**src/rtl/fetch_stage.sv**
```systemverilog
// Instruction-fetch front end: owns the PC, issues one outstanding SRAM read at a
// time and buffers returned words with their PCs in a 2-entry queue for decode.
module fetch_stage #(
  parameter logic [31:0] RESET_PC = 32'h0000_0000
) (
  input  logic        i_clk,
  input  logic        i_reset,
  output logic        imem_req,
  output logic [31:0] imem_addr,
  input  logic        imem_rvalid,
  input  logic [31:0] imem_rdata,
  input  logic        redirect_vld,
  input  logic [31:0] redirect_pc,
  input  logic        stall_id,
  output logic        o_insn_vld,
  output logic [31:0] o_instr,
  output logic [31:0] o_pc
);

  typedef enum logic [1:0] {IDLE, WAIT, DISCARD} state_e;

  typedef struct packed {
    logic [31:0] pc;
    logic [31:0] instr;
  } entry_t;

  state_e            state_q;
  logic [31:0]       pc_q;
  logic [31:0]       req_pc_q;
  entry_t [1:0]      fifo_q;
  logic              rd_q;
  logic [1:0]        count_q;

  entry_t            head;
  logic              pop;
  logic              accept;
  logic              issue;
  logic              wr_idx;
  logic [1:0]        count_d;
  logic              unused_redirect_lsbs;

  assign unused_redirect_lsbs = ^redirect_pc[1:0];

  always_comb begin
    head       = fifo_q[rd_q];
    o_insn_vld = (count_q != 2'd0) && !redirect_vld;
    o_instr    = (count_q != 2'd0) ? head.instr : 32'h0;
    o_pc       = (count_q != 2'd0) ? head.pc    : 32'h0;
    pop        = o_insn_vld && !stall_id;
    accept     = imem_rvalid && (state_q == WAIT) && !redirect_vld;
    // Occupancy never exceeds 2: a request is only issued when a slot is
    // guaranteed for its response.
    count_d    = count_q + {1'b0, accept} - {1'b0, pop};
    issue      = ((state_q == IDLE) || ((state_q == WAIT) && imem_rvalid)) &&
                 (count_d < 2'd2) && !redirect_vld;
    imem_req   = issue && !i_reset;
    imem_addr  = pc_q;
    // With two entries the write slot is the head when full (pop frees it).
    wr_idx     = rd_q ^ count_q[0];
  end

  always_ff @(posedge i_clk or posedge i_reset) begin
    if (i_reset) begin
      state_q  <= IDLE;
      pc_q     <= RESET_PC;
      req_pc_q <= 32'h0;
      fifo_q   <= '0;
      rd_q     <= 1'b0;
      count_q  <= 2'd0;
    end else if (redirect_vld) begin
      count_q <= 2'd0;
      rd_q    <= 1'b0;
      pc_q    <= {redirect_pc[31:2], 2'b00};
      // A request still in flight must have its response swallowed.
      case (state_q)
        WAIT:    state_q <= imem_rvalid ? IDLE : DISCARD;
        DISCARD: state_q <= imem_rvalid ? IDLE : DISCARD;
        default: state_q <= IDLE;
      endcase
    end else begin
      if (accept) fifo_q[wr_idx] <= '{pc: req_pc_q, instr: imem_rdata};
      if (pop) rd_q <= ~rd_q;
      count_q <= count_d;
      if (issue) begin
        pc_q     <= pc_q + 32'd4;
        req_pc_q <= pc_q;
        state_q  <= WAIT;
      end else if ((state_q != IDLE) && imem_rvalid) begin
        state_q <= IDLE;
      end
    end
  end

endmodule

```
**config.mk**
```make
export PLATFORM = ihp-sg13g2
export DESIGN_NAME = fetch_stage
export DESIGN_NICKNAME = d
export VERILOG_FILES = /design/src/rtl/fetch_stage.sv
export SDC_FILE = /design/constraint.sdc
export NUM_CORES = 1
export LEC_CHECK = 0
export BUFFER_PORTS_ARGS = -buffer_cell sg13g2_buf_2
export CAP_MARGIN = 20
export CORE_ASPECT_RATIO = 0.6
export CORE_MARGIN = 20
export CORE_UTILIZATION = 56
export DETAILED_ROUTE_END_ITERATION = 8
export PLACE_DENSITY = 0.82
export SYNTH_ARGS = -nofsm -noshare
export SYNTH_HDL_FRONTEND = slang
export SYNTH_SLANG_ARGS = --single-unit
```
**constraint.sdc**
```tcl
create_clock -name i_clk -period 4.3 [get_ports i_clk]
set_input_delay 0 -clock i_clk [delete_from_list [all_inputs] [get_ports i_clk]]
set_output_delay 0 -clock i_clk [all_outputs]
set_load 0.03 [all_outputs]
```
Word-level counts from Yosys, hierarchy flattened. Index checks and enable logic that the tools add are counted.

Logic and storage cells: 60. Latch bits: 0. Bits in registers: 197. Input bits: 69. Memories kept: 0. Bits in read-only memories: 0. Output and inout bits: 98. Bits in writable memories: 0.

Div/mod/pow operators: 0. Multiply operators: 0. Bitwise gates (word level): 3. Reduce and logical (&&, ||, !) cells: 22. $add $sub $neg: 3. Eq/ne operators: 2. $lt $le $gt $ge: 4. Shift operators: 0. Mux-type cells: 17.

Operator list (number): $mux 64 (3); $bwmux 128 (1); $mux 32 (4); $demux 64 s1 (1); $add 32x3->32 const B (1); $mux 2 (6); $logic_and 1x1->1 (9); $reduce_bool 2->1 (4); $lt 1x2->1 const B (2); $reduce_and 2->1 (2); $logic_not 1->1 (3); $reduce_bool 3->1 (1); $add 2x1->2 (1); $eq 2x1->1 const B (1); $eq 2x2->1 const B (1); $logic_not 2->1 (1); $lt 2x2->1 const B (1); $mux 1 (2); $not 1->1 (2); $reduce_or 2->1 (1); $sub 2x1->2 (1); $ge 1x1->1 const B (1); $logic_or 1x1->1 (1); $xor 1x1->1 (1).

Depth between registers and ports, before layout. Gate-level depths: netlist (run 1).

Depth after elaboration: 10. Gate-level depth with buffers: 10. Gate-level depth less buffers: 6.

Worst setup path before layout (run 1). No wires, ideal clock.

Path kind: register -> register. Start: register pc_q[3], in the netlist imem_addr[3]. End: register pc_q[17], in the netlist imem_addr[17]. Data arrival time: 1295 ps. Path buffers: 1. Clock period less this slack: 1421 ps. Setup slack: 2879 ps. Stages on the path, launching flop included: 8. Data required time: 4174 ps. Setup time: 126 ps. Cell sequence: dfrbpq_1 nand3_1 nor4_2 nand4_1 buf_4 nor4_2 xnor2_1 o21ai_1.

Cells in the longest elaborated chain, start to end: 3.

Ends and longest elaborated chain: start: declaration (RTL line 28) `logic [31:0] pc_q;`; start signal: assignment (RTL line 73) `pc_q <= {redirect_pc[31:2], 2'b00};`; start signal: assignment (RTL line 85) `pc_q <= pc_q + 32'd4;`; $add 32x3->32 (RTL line 85); $mux 32 (RTL line 84) `if (issue) begin`; $mux 32 (RTL line 70) `end else if (redirect_vld) begin`.

Every way passes these cells. The select of a mux whose other input is x is not followed. A chain may end at the register's enable or synchronous reset.

Worst setup path after layout (run 1).
Start: register state_q[1]. End: register fifo_q[82] in the netlist's numbering.

Cells in the longest elaborated chain, start to end: 4.

Ends and longest elaborated chain: start: declaration (RTL line 27) `state_e state_q;`; start signal: assignment (RTL line 76) `WAIT: state_q <= imem_rvalid ? IDLE : DISCARD;`; start signal: assignment (RTL line 77) `DISCARD: state_q <= imem_rvalid ? IDLE : DISCARD;`; $eq 2x1->1 (RTL line 50) `accept = imem_rvalid && (state_q == WAIT) && !redirect_vld;`; $logic_and 1x1->1 (2 in a row) (RTL line 50); $reduce_and 2->1 (no source line); end signal: indexed assignment (RTL line 81) `if (accept) fifo_q[wr_idx] <= '{pc: req_pc_q, instr: imem_rdata};`; end: declaration (RTL line 30) `entry_t [1:0] fifo_q;`.

Every way passes these cells.

==> out/metrics.yaml, run 1 <==
synthesis:
  synth_area_leaders: "dfrbpq_1, mux2_1, nand2_1"
  synth_area_um2: 16100
  ys_seq_area_frac: 0.574
  ys_types: 29
  synthMostInstantiatedCell: "dfrbpq_1"
  synth_top_cell_by_area: "dfrbpq_1"
  synth.top_cell.area_share: 0.574
  synth_seq_cells: 189
  avgSynthCellArea_um2: 20.0
  ys.flop_type: "dfrbpq_1"
  synth_warnings: 1
  synth_common_cells: "dfrbpq_1, mux2_1, nand2_1, a21oi_1, nand2b_1"
  synthCells: 805
layout:
  final_layout_size_suffix_gt1_frac: 0.191
  final_util: 0.729
  syn2layout_area_growth_pct: 26.9
  fin_cells: 1124
  n_antenna_cell: 0
  nets: 1192
clock_tree:
  insertion_delay_ps: 370
  htreeDepth: 5
  cts_max_path_buffers: 3
  clockRootBuffer: "buf_8"
  cts_buffers: 49
  numClockSinks: 189
  cts_tree: "built"
  cts_hold_buf: 67
  ctsResizeCount: 0
  clk_pin_slew_ps: 30
  cts_setup_buffers: 0
timing:
  drv_fanout: 1
  worst_pin_slew_ps: 570
  max_slew_margin: 0.773
  timing.hold.ws_ps: 155
  setup_tns_ps: 0
  maxSlewViolCount: 0
  hold_viol_final: 0
  setup_viol: 0
  min_period_over_period: 0.519
  rsz0062_at_grt: "no"
  worst_slack_ps: 2070
  finalClockSkew_ps: 10.9
  clock.fmax_ghz: 0.448
  post-route-min-period_ps: 2230
route:
  drc: 0
  postRouteWirelength_mm: 32.9
  top_layer: "Metal5"
  viasPerCell: 6.01
  wl_metal2_mm: 17.6
  metal3_length_mm: 14.3
  first_pass_iters: 4
  vias: 6757
  post_drt_wl_per_cell_um: 29.3
  antenna_left: 0
  wl_metal4_mm: 1.01
  drtIter0Drc: 352
floorplanning:
  die_h_um: 171
  coreArea_um2: 28100
  initial_core_util: 0.574
  std_cell_rows: 34
  tap_cells: 0
  ioPinCount: 167
  dieArea_um2: 44400
  die_x_um: 259
critical_path:
  critPathKind: "reg -> reg"
  crit_start: "state_q[1]$_DFFE_PP0P_"
  r2r_start: "state_q[1]$_DFFE_PP0P_"
  cp_max_fo: 8
  cp-start-kind: "flop"
  endpoint_kind: "flop"
  ff2ff_path_depth: 6
  r2r_end: "fifo_q[82]$_DFFE_PP0P_"
  required_ps: 4550
  critPathArrivalTime_ps: 2490
  r2r_setup_slack_ps: 2070
power_and_ir_drop:
  cellLeakagePower_nw: 649
  worst_ir_drop_vdd_uv: 4400
  power_density_nw_per_um2: 279
global_routing:
  grt_max_degree: 17
  grt_pass1_wl_mm: 50.7
  gr-usage-all-layers: 0.0981
  grt_pass1_vias: 7240
  antenna_found_initial: 0
  overflow: 0
place:
  pre_cts_slack_ps: 2080
  place_hpwl_mm: 23.8
  dp_cells: 1004
  portBuffers: 160
  routabilityCongestion: 0.510
run_status:
  failed_checks: "max-fanout violations"
  status: "finished with violations"
hold_path:
  min_path_cells: 3
  worstHoldStart: "imem_rvalid"
  whs_endpoint: "state_q[1]$_DFFE_PP0P_"
  hp-class: "in -> reg"
run:
  drv_cap: 0
[sequential cells by signal, indices dropped and copies added (netlist names)]
name and flops:
fifo_q 124, state_q 2, imem_addr 30, req_pc_q 30, count_q 2, rd_q 1
[placed cells by master (no fill, tap or decap), types with 4 or more instances in the layout]
cell / count
dfrbpq_1: 189
nand2_1: 109
mux2_1: 149
nand4_1: 7
buf_8: 33
and2_1: 4
nand2b_1: 63
nor3_1: 17
nor2_1: 16
buf_1: 97
buf_2: 161
inv_1: 17
nor4_1: 13
o21ai_1: 39
tielo: 4
a21oi_1: 66
xnor2_1: 30
nand3_1: 10
dlygate4sd3_1: 68
buf_16: 16
[critical path, cell delays in order (launching register included)]
cell      delay, ps
dfrbpq_1        210
nand3b_1        320
nor3_1          550
buf_1           300
buf_1           250
buf_1           270
mux2_1          220
[power by group]
part	total [W]	internal (W)	switching, W
Sequential	0.00334	0.00310	0.000233
Combinational	0.000720	0.000412	0.000308
Clock	0.00164	0.00111	0.000537
Total	0.00570	0.00462	0.00108
[worst max-delay path by stage]
stage / end / slack [ps] / depth (start not counted)
final: fifo_q[82]$_DFFE_PP0P_ / 2070 / 6
after CTS: fifo_q[82]$_DFFE_PP0P_ / 2050 / 6
after floorplan: count_q[0]$_DFF_PP0_ / 890 / 1
after global routing: fifo_q[89]$_DFFE_PP0P_ / 1930 / 6
after detailed placement: fifo_q[82]$_DFFE_PP0P_ / 2080 / 6
after global placement: fifo_q[87]$_DFFE_PP0P_ / 2070 / 6
[logic make-up (layout without fill, tap and decap cells)]
logic type | after synthesis | after routing | synth area share
AOI/OAI and AO/OA | 106 | 106 | 0.0599
DFF | 189 | 189 | 0.574
xor gates and xnor gates | 33 | 33 | 0.0297
other | 1 | 4 | 0.000450
buffers and inverters | 76 | 392 | 0.0343
muxes | 149 | 149 | 0.168
and+or+nand+nor | 251 | 251 | 0.133
[per-layer routing]
layer / global-route usage / vias to the layer above
Metal1: - / 3521
Metal2: 0.239 / 3072
Metal3: 0.159 / 159
Metal4: 0.00330 / 5
Metal5: 0 / -
[through the flow]
step	cell area, µm²	power (W)
6_report	20500	0.00570
5_1_grt	20500	0.00590
4_1_cts	20400	0.00570
3_5_place_dp	17800	0.00402
3_3_place_gp	17800	0.00399
2_1_floorplan	16100	0.00381
[layout make-up]
cell class	instances	area (µm²)
sequential	189	9260
fill	1155	7610
multi-input combinational	539	6300
timing repair buffer	326	3270
clock buffer	49	1500
inverter	14	76.2
tie	4	29.0
clock inverter	3	16.3
Power figures use the tool's default switching activity.
==> run 2, diff against run 1 <==
- ABC_AREA: default -> 1
- CORE_UTILIZATION: 56 -> 51
- PLACE_DENSITY: 0.82 -> 0.79
- clock period: 4.3 -> 2 ns (I/O delays scaled with it)
==> run 2 against run 1 <==
Compared with the run above: the flow still finishes with violations (max-fanout violations); highest routed layer unchanged; die area increased by 7.5%; via count increased by 21%; register-to-register slack got worse by 2000 ps; largest power group unchanged; clock power increased by 120%; count of clock-buffer cells in the layout unchanged; critical endpoint is now imem_addr[29]$_DFFE_PP0P_; first-iteration DRC count increased by 5.7%; design area increased by 2.0%; worst setup slack got worse by 2000 ps; combinational power increased to 4.2 times the previous value; synthesized area decreased by 0.42%; sequential share of layout area decreased by 0.85 points.
==> out/metrics.yaml, run 2 <==
global_routing:
  overflow: 0  # unchanged
  grt_pass1_vias: 8224  # was 7,240
  antenna_found_initial: 0  # unchanged
  gr-usage-all-layers: 0.0946  # was 0.0981
  grt_pass1_wl_mm: 54.3  # was 50.7 mm
  grt_max_degree: 17  # unchanged
route:
  first_pass_iters: 5  # was 4
  vias: 8180  # was 6,757
  post_drt_wl_per_cell_um: 25.0  # was 29.3 µm
  wl_metal2_mm: 19.5  # was 17.6 mm
  metal3_length_mm: 14.5  # was 14.3 mm
  drtIter0Drc: 372  # was 352
  antenna_left: 0  # unchanged
  wl_metal4_mm: 1.21  # was 1.01 mm
  postRouteWirelength_mm: 35.2  # was 32.9 mm
  viasPerCell: 5.81  # was 6.01
  drc: 0  # unchanged
clock_tree:
  htreeDepth: 5  # unchanged
  cts_max_path_buffers: 3  # unchanged
  cts_tree: "built"  # unchanged
  insertion_delay_ps: 370  # about the same
  clockRootBuffer: "buf_8"  # unchanged
  cts_buffers: 49  # unchanged
  clk_pin_slew_ps: 30  # about the same
  numClockSinks: 189  # unchanged
critical_path:
  worst_path_max_delay_cell: "dfrbpq_1"  # was nor3_1
  critPathKind: "reg -> reg"  # unchanged
  cp_max_fo: 5  # was 8
  endpoint_kind: "flop"  # unchanged
  slowest_delay_ps: 220  # was 550 ps
  crit_top_cell: "nor3_2"  # was buf_1
  cp_num_buf_inv: 1  # was 3
  cp-start-kind: "flop"  # unchanged
  required_ps: 2240  # was 4550 ps
  path_cells: "nand2_2 > nor3_2 > nand4_1 > nor3_2 > nand4_1 > nor3_2 > nand3_1 > nor3_2 > buf_2 > nand3_1 > nand3_1"  # was nand3b_1 > nor3_1 > buf_1 > buf_1 > buf_1 > mux2_1
  critPathArrivalTime_ps: 2180  # was 2490 ps
  critPathTopFamily: "simple AND/OR/NAND/NOR gates"  # unchanged
power_and_ir_drop:
  fin_total_pwr_w: 0.0146  # was 0.00570 W
  intPower_w: 0.0109  # was 0.00462 W
  switching_power_w: 0.00370  # was 0.00108 W
  power.share.clock: 0.244  # was 0.288
  power_frac_comb: 0.209  # was 0.126
  power_density_nw_per_um2: 698  # was 279 nW/µm²
  worst_ir_drop_vdd_uv: 31600  # was 4400 µV
  seqPwrFrac: 0.546  # was 0.585
  cellLeakagePower_nw: 737  # was 649 nW
  swShare: 0.254  # was 0.189
floorplanning:
  die_x_um: 269  # was 259 µm
  ioPinCount: 167  # unchanged
  tap_cells: 0  # unchanged
  coreArea_um2: 30200  # was 28,100 µm²
  die_h_um: 177  # was 171 µm
  initial_core_util: 0.531  # was 0.574
  std_cell_rows: 35  # was 34
  dieArea_um2: 47700  # was 44,400 µm²
layout:
  largest_register_ffs: 124  # unchanged
  design_area_um2: 20900  # was 20,500 µm²
  fin_cells: 1407  # was 1,124
  register_area_um2: 9260  # about the same
  n_antenna_cell: 0  # unchanged
  final_layout_size_suffix_gt1_frac: 0.175  # was 0.191
  final_common_cell: "nand2_1"  # was dfrbpq_1
  layout_common_cells: "nand2_1, dfrbpq_1, o21ai_1, buf_2, buf_1"  # was dfrbpq_1, buf_2, mux2_1, nand2_1, buf_1
  fillerInstances: 1434  # was 1,155
  regMostFlops: "fifo_q"  # unchanged
  syn2layout_area_growth_pct: 29.9  # was 26.9%
  nets: 1475  # was 1,192
  multi_input_area_um2: 5760  # was 6300 µm²
timing:
  setup_viol: 0  # unchanged
  worst_pin_slew_ps: 251  # was 570 ps
  post-route-min-period_ps: 1940  # was 2230 ps
  maxSlewViolCount: 0  # unchanged
  min_period_over_period: 0.969  # was 0.519
  max_slew_margin: 0.900  # was 0.773
  setup_tns_ps: 0  # unchanged
  finalClockSkew_ps: 7.22  # was 10.9 ps
  worst_slack_ps: 62.6  # was 2070 ps
  clock.fmax_ghz: 0.516  # was 0.448 GHz
  hold_viol_final: 0  # unchanged
  drv_fanout: 1  # unchanged
place:
  post_dp_cell_area_um2: 18100  # was 17,800 µm²
  portBuffers: 160  # unchanged
  place_hpwl_mm: 26.0  # was 23.8 mm
  dp_cells: 1273  # was 1,004
  pre_cts_slack_ps: 104  # was 2080 ps
  routabilityCongestion: 0.508  # was 0.510
synthesis:
  synth.top_cell.area_share: 0.577  # was 0.574
  avgSynthCellArea_um2: 15.5  # was 20.0 µm²
  synth_common_cells: "nand2_1, dfrbpq_1, o21ai_1, inv_1, a21oi_1"  # was dfrbpq_1, mux2_1, nand2_1, a21oi_1, nand2b_1
  synth_area_leaders: "dfrbpq_1, nand2_1, o21ai_1"  # was dfrbpq_1, mux2_1, nand2_1
  ys_seq_area_frac: 0.577  # was 0.574
  ys.flop_type: "dfrbpq_1"  # unchanged
  synth_seq_cells: 189  # unchanged
  synth_area_um2: 16100  # about the same
  synthMostInstantiatedCell: "nand2_1"  # was dfrbpq_1
  synth_warnings: 1  # unchanged
  synthCells: 1037  # was 805
  ys_types: 28  # was 29
  synth_top_cell_by_area: "dfrbpq_1"  # unchanged
run:
  drv_cap: 0  # unchanged
run_status:
  failed_checks: "max-fanout violations"  # unchanged
  status: "finished with violations"  # unchanged
hold_path:
  hp-class: "in -> reg"  # unchanged
-- run 2: changes by cell type in the layout (fill, tap and decap cells not counted), sizes merged, moves of 22 or more --
| cell | previous run | this run |
|---|---|---|
| xnor2 | 30 | 8 |
| mux2 | 149 | 0 |
| nand2 | 110 | 315 |
| o21ai | 39 | 172 |
| nand2b | 63 | 6 |
| buf | 307 | 367 |
| inv | 17 | 101 |
-- run 2: layer usage --
layer / vias to the layer above / share of wire / track usage
Metal5: - / 0.00079 / 0
Metal4: 8 / 0.034 / 0.00415
Metal3: 206 / 0.41 / 0.143
Metal2: 3718 / 0.55 / 0.244
Metal1: 4248 / - / -
-- run 2: power groups by stage --
stage	Combinational (W)	Clock (W)	Sequential [W]
floorplan	0.00180	0	0.00801
global placement	0.00279	0	0.00794
detailed placement	0.00290	0	0.00798
CTS	0.00300	0.00358	0.00795
global route	0.00338	0.00373	0.00807
finish	0.00305	0.00355	0.00795
-- run 2: stage by stage --
step / hold slack (ps) / utilization
final: 111 / 0.690
after global placement: 169 / 0.598
after CTS: 85.3 / 0.685
after global routing: 113 / 0.690
after floorplan: 79.9 / -
after detailed placement: 168 / 0.598
-- run 2: layout make-up --
type,count,share of cell area
clock buffers,49,0.0721
clock inverters,3,0.000783
inverters,98,0.0258
multi-input cells,680,0.276
flip-flops and latches,189,0.444
tie cells,4,0.00139
repair buffers,384,0.180
-- run 2: worst register-to-register path, stage by stage (launching register included) --
cell and delay, ps:
dfrbpq_1 220, nand2_2 90, nor3_2 140, nand4_1 160, nor3_2 200, nand4_1 210
nor3_2 210, nand3_1 200, nor3_2 130, buf_2 120, nand3_1 90, nand3_1 50
-- run 2: repair_timing --
action	4_1_cts	5_1_grt
setup buffers	0	16
gates resized for setup	3	10
hold buffers	66	0
hold endpoints to repair	99	0
gates cloned	0	0
pin swaps	0	10
endpoints found under the setup margin	1	6
-- run 2: path summary, 6_finish.rpt --
kind,start,endpoint,slack [ps],depth (start not counted)
max,imem_addr[2]$_DFFE_PP0P_,imem_addr[29]$_DFFE_PP0P_,60,11
min,stall_id,count_q[0]$_DFF_PP0_,110,7
max reg2reg,imem_addr[2]$_DFFE_PP0P_,imem_addr[29]$_DFFE_PP0P_,60,11
min reg2reg,fifo_q[29]$_DFFE_PP0P_,fifo_q[29]$_DFFE_PP0P_,290,2
max in group asynchronous,i_reset,fifo_q[23]$_DFFE_PP0P_,940,7
min in group asynchronous,i_reset,fifo_q[120]$_DFFE_PP0P_,350,3
-- run 2: kinds of logic (layout without fill, tap and decap cells) --
family / Yosys count / count (layout) / share of synthesized area
simple gates: 400 / 400 / 0.192
xor+xnor: 8 / 8 / 0.00724
compound gates: 272 / 272 / 0.157
other cells: 1 / 4 / 0.000452
buf+inv: 167 / 534 / 0.0662
flops: 189 / 189 / 0.577
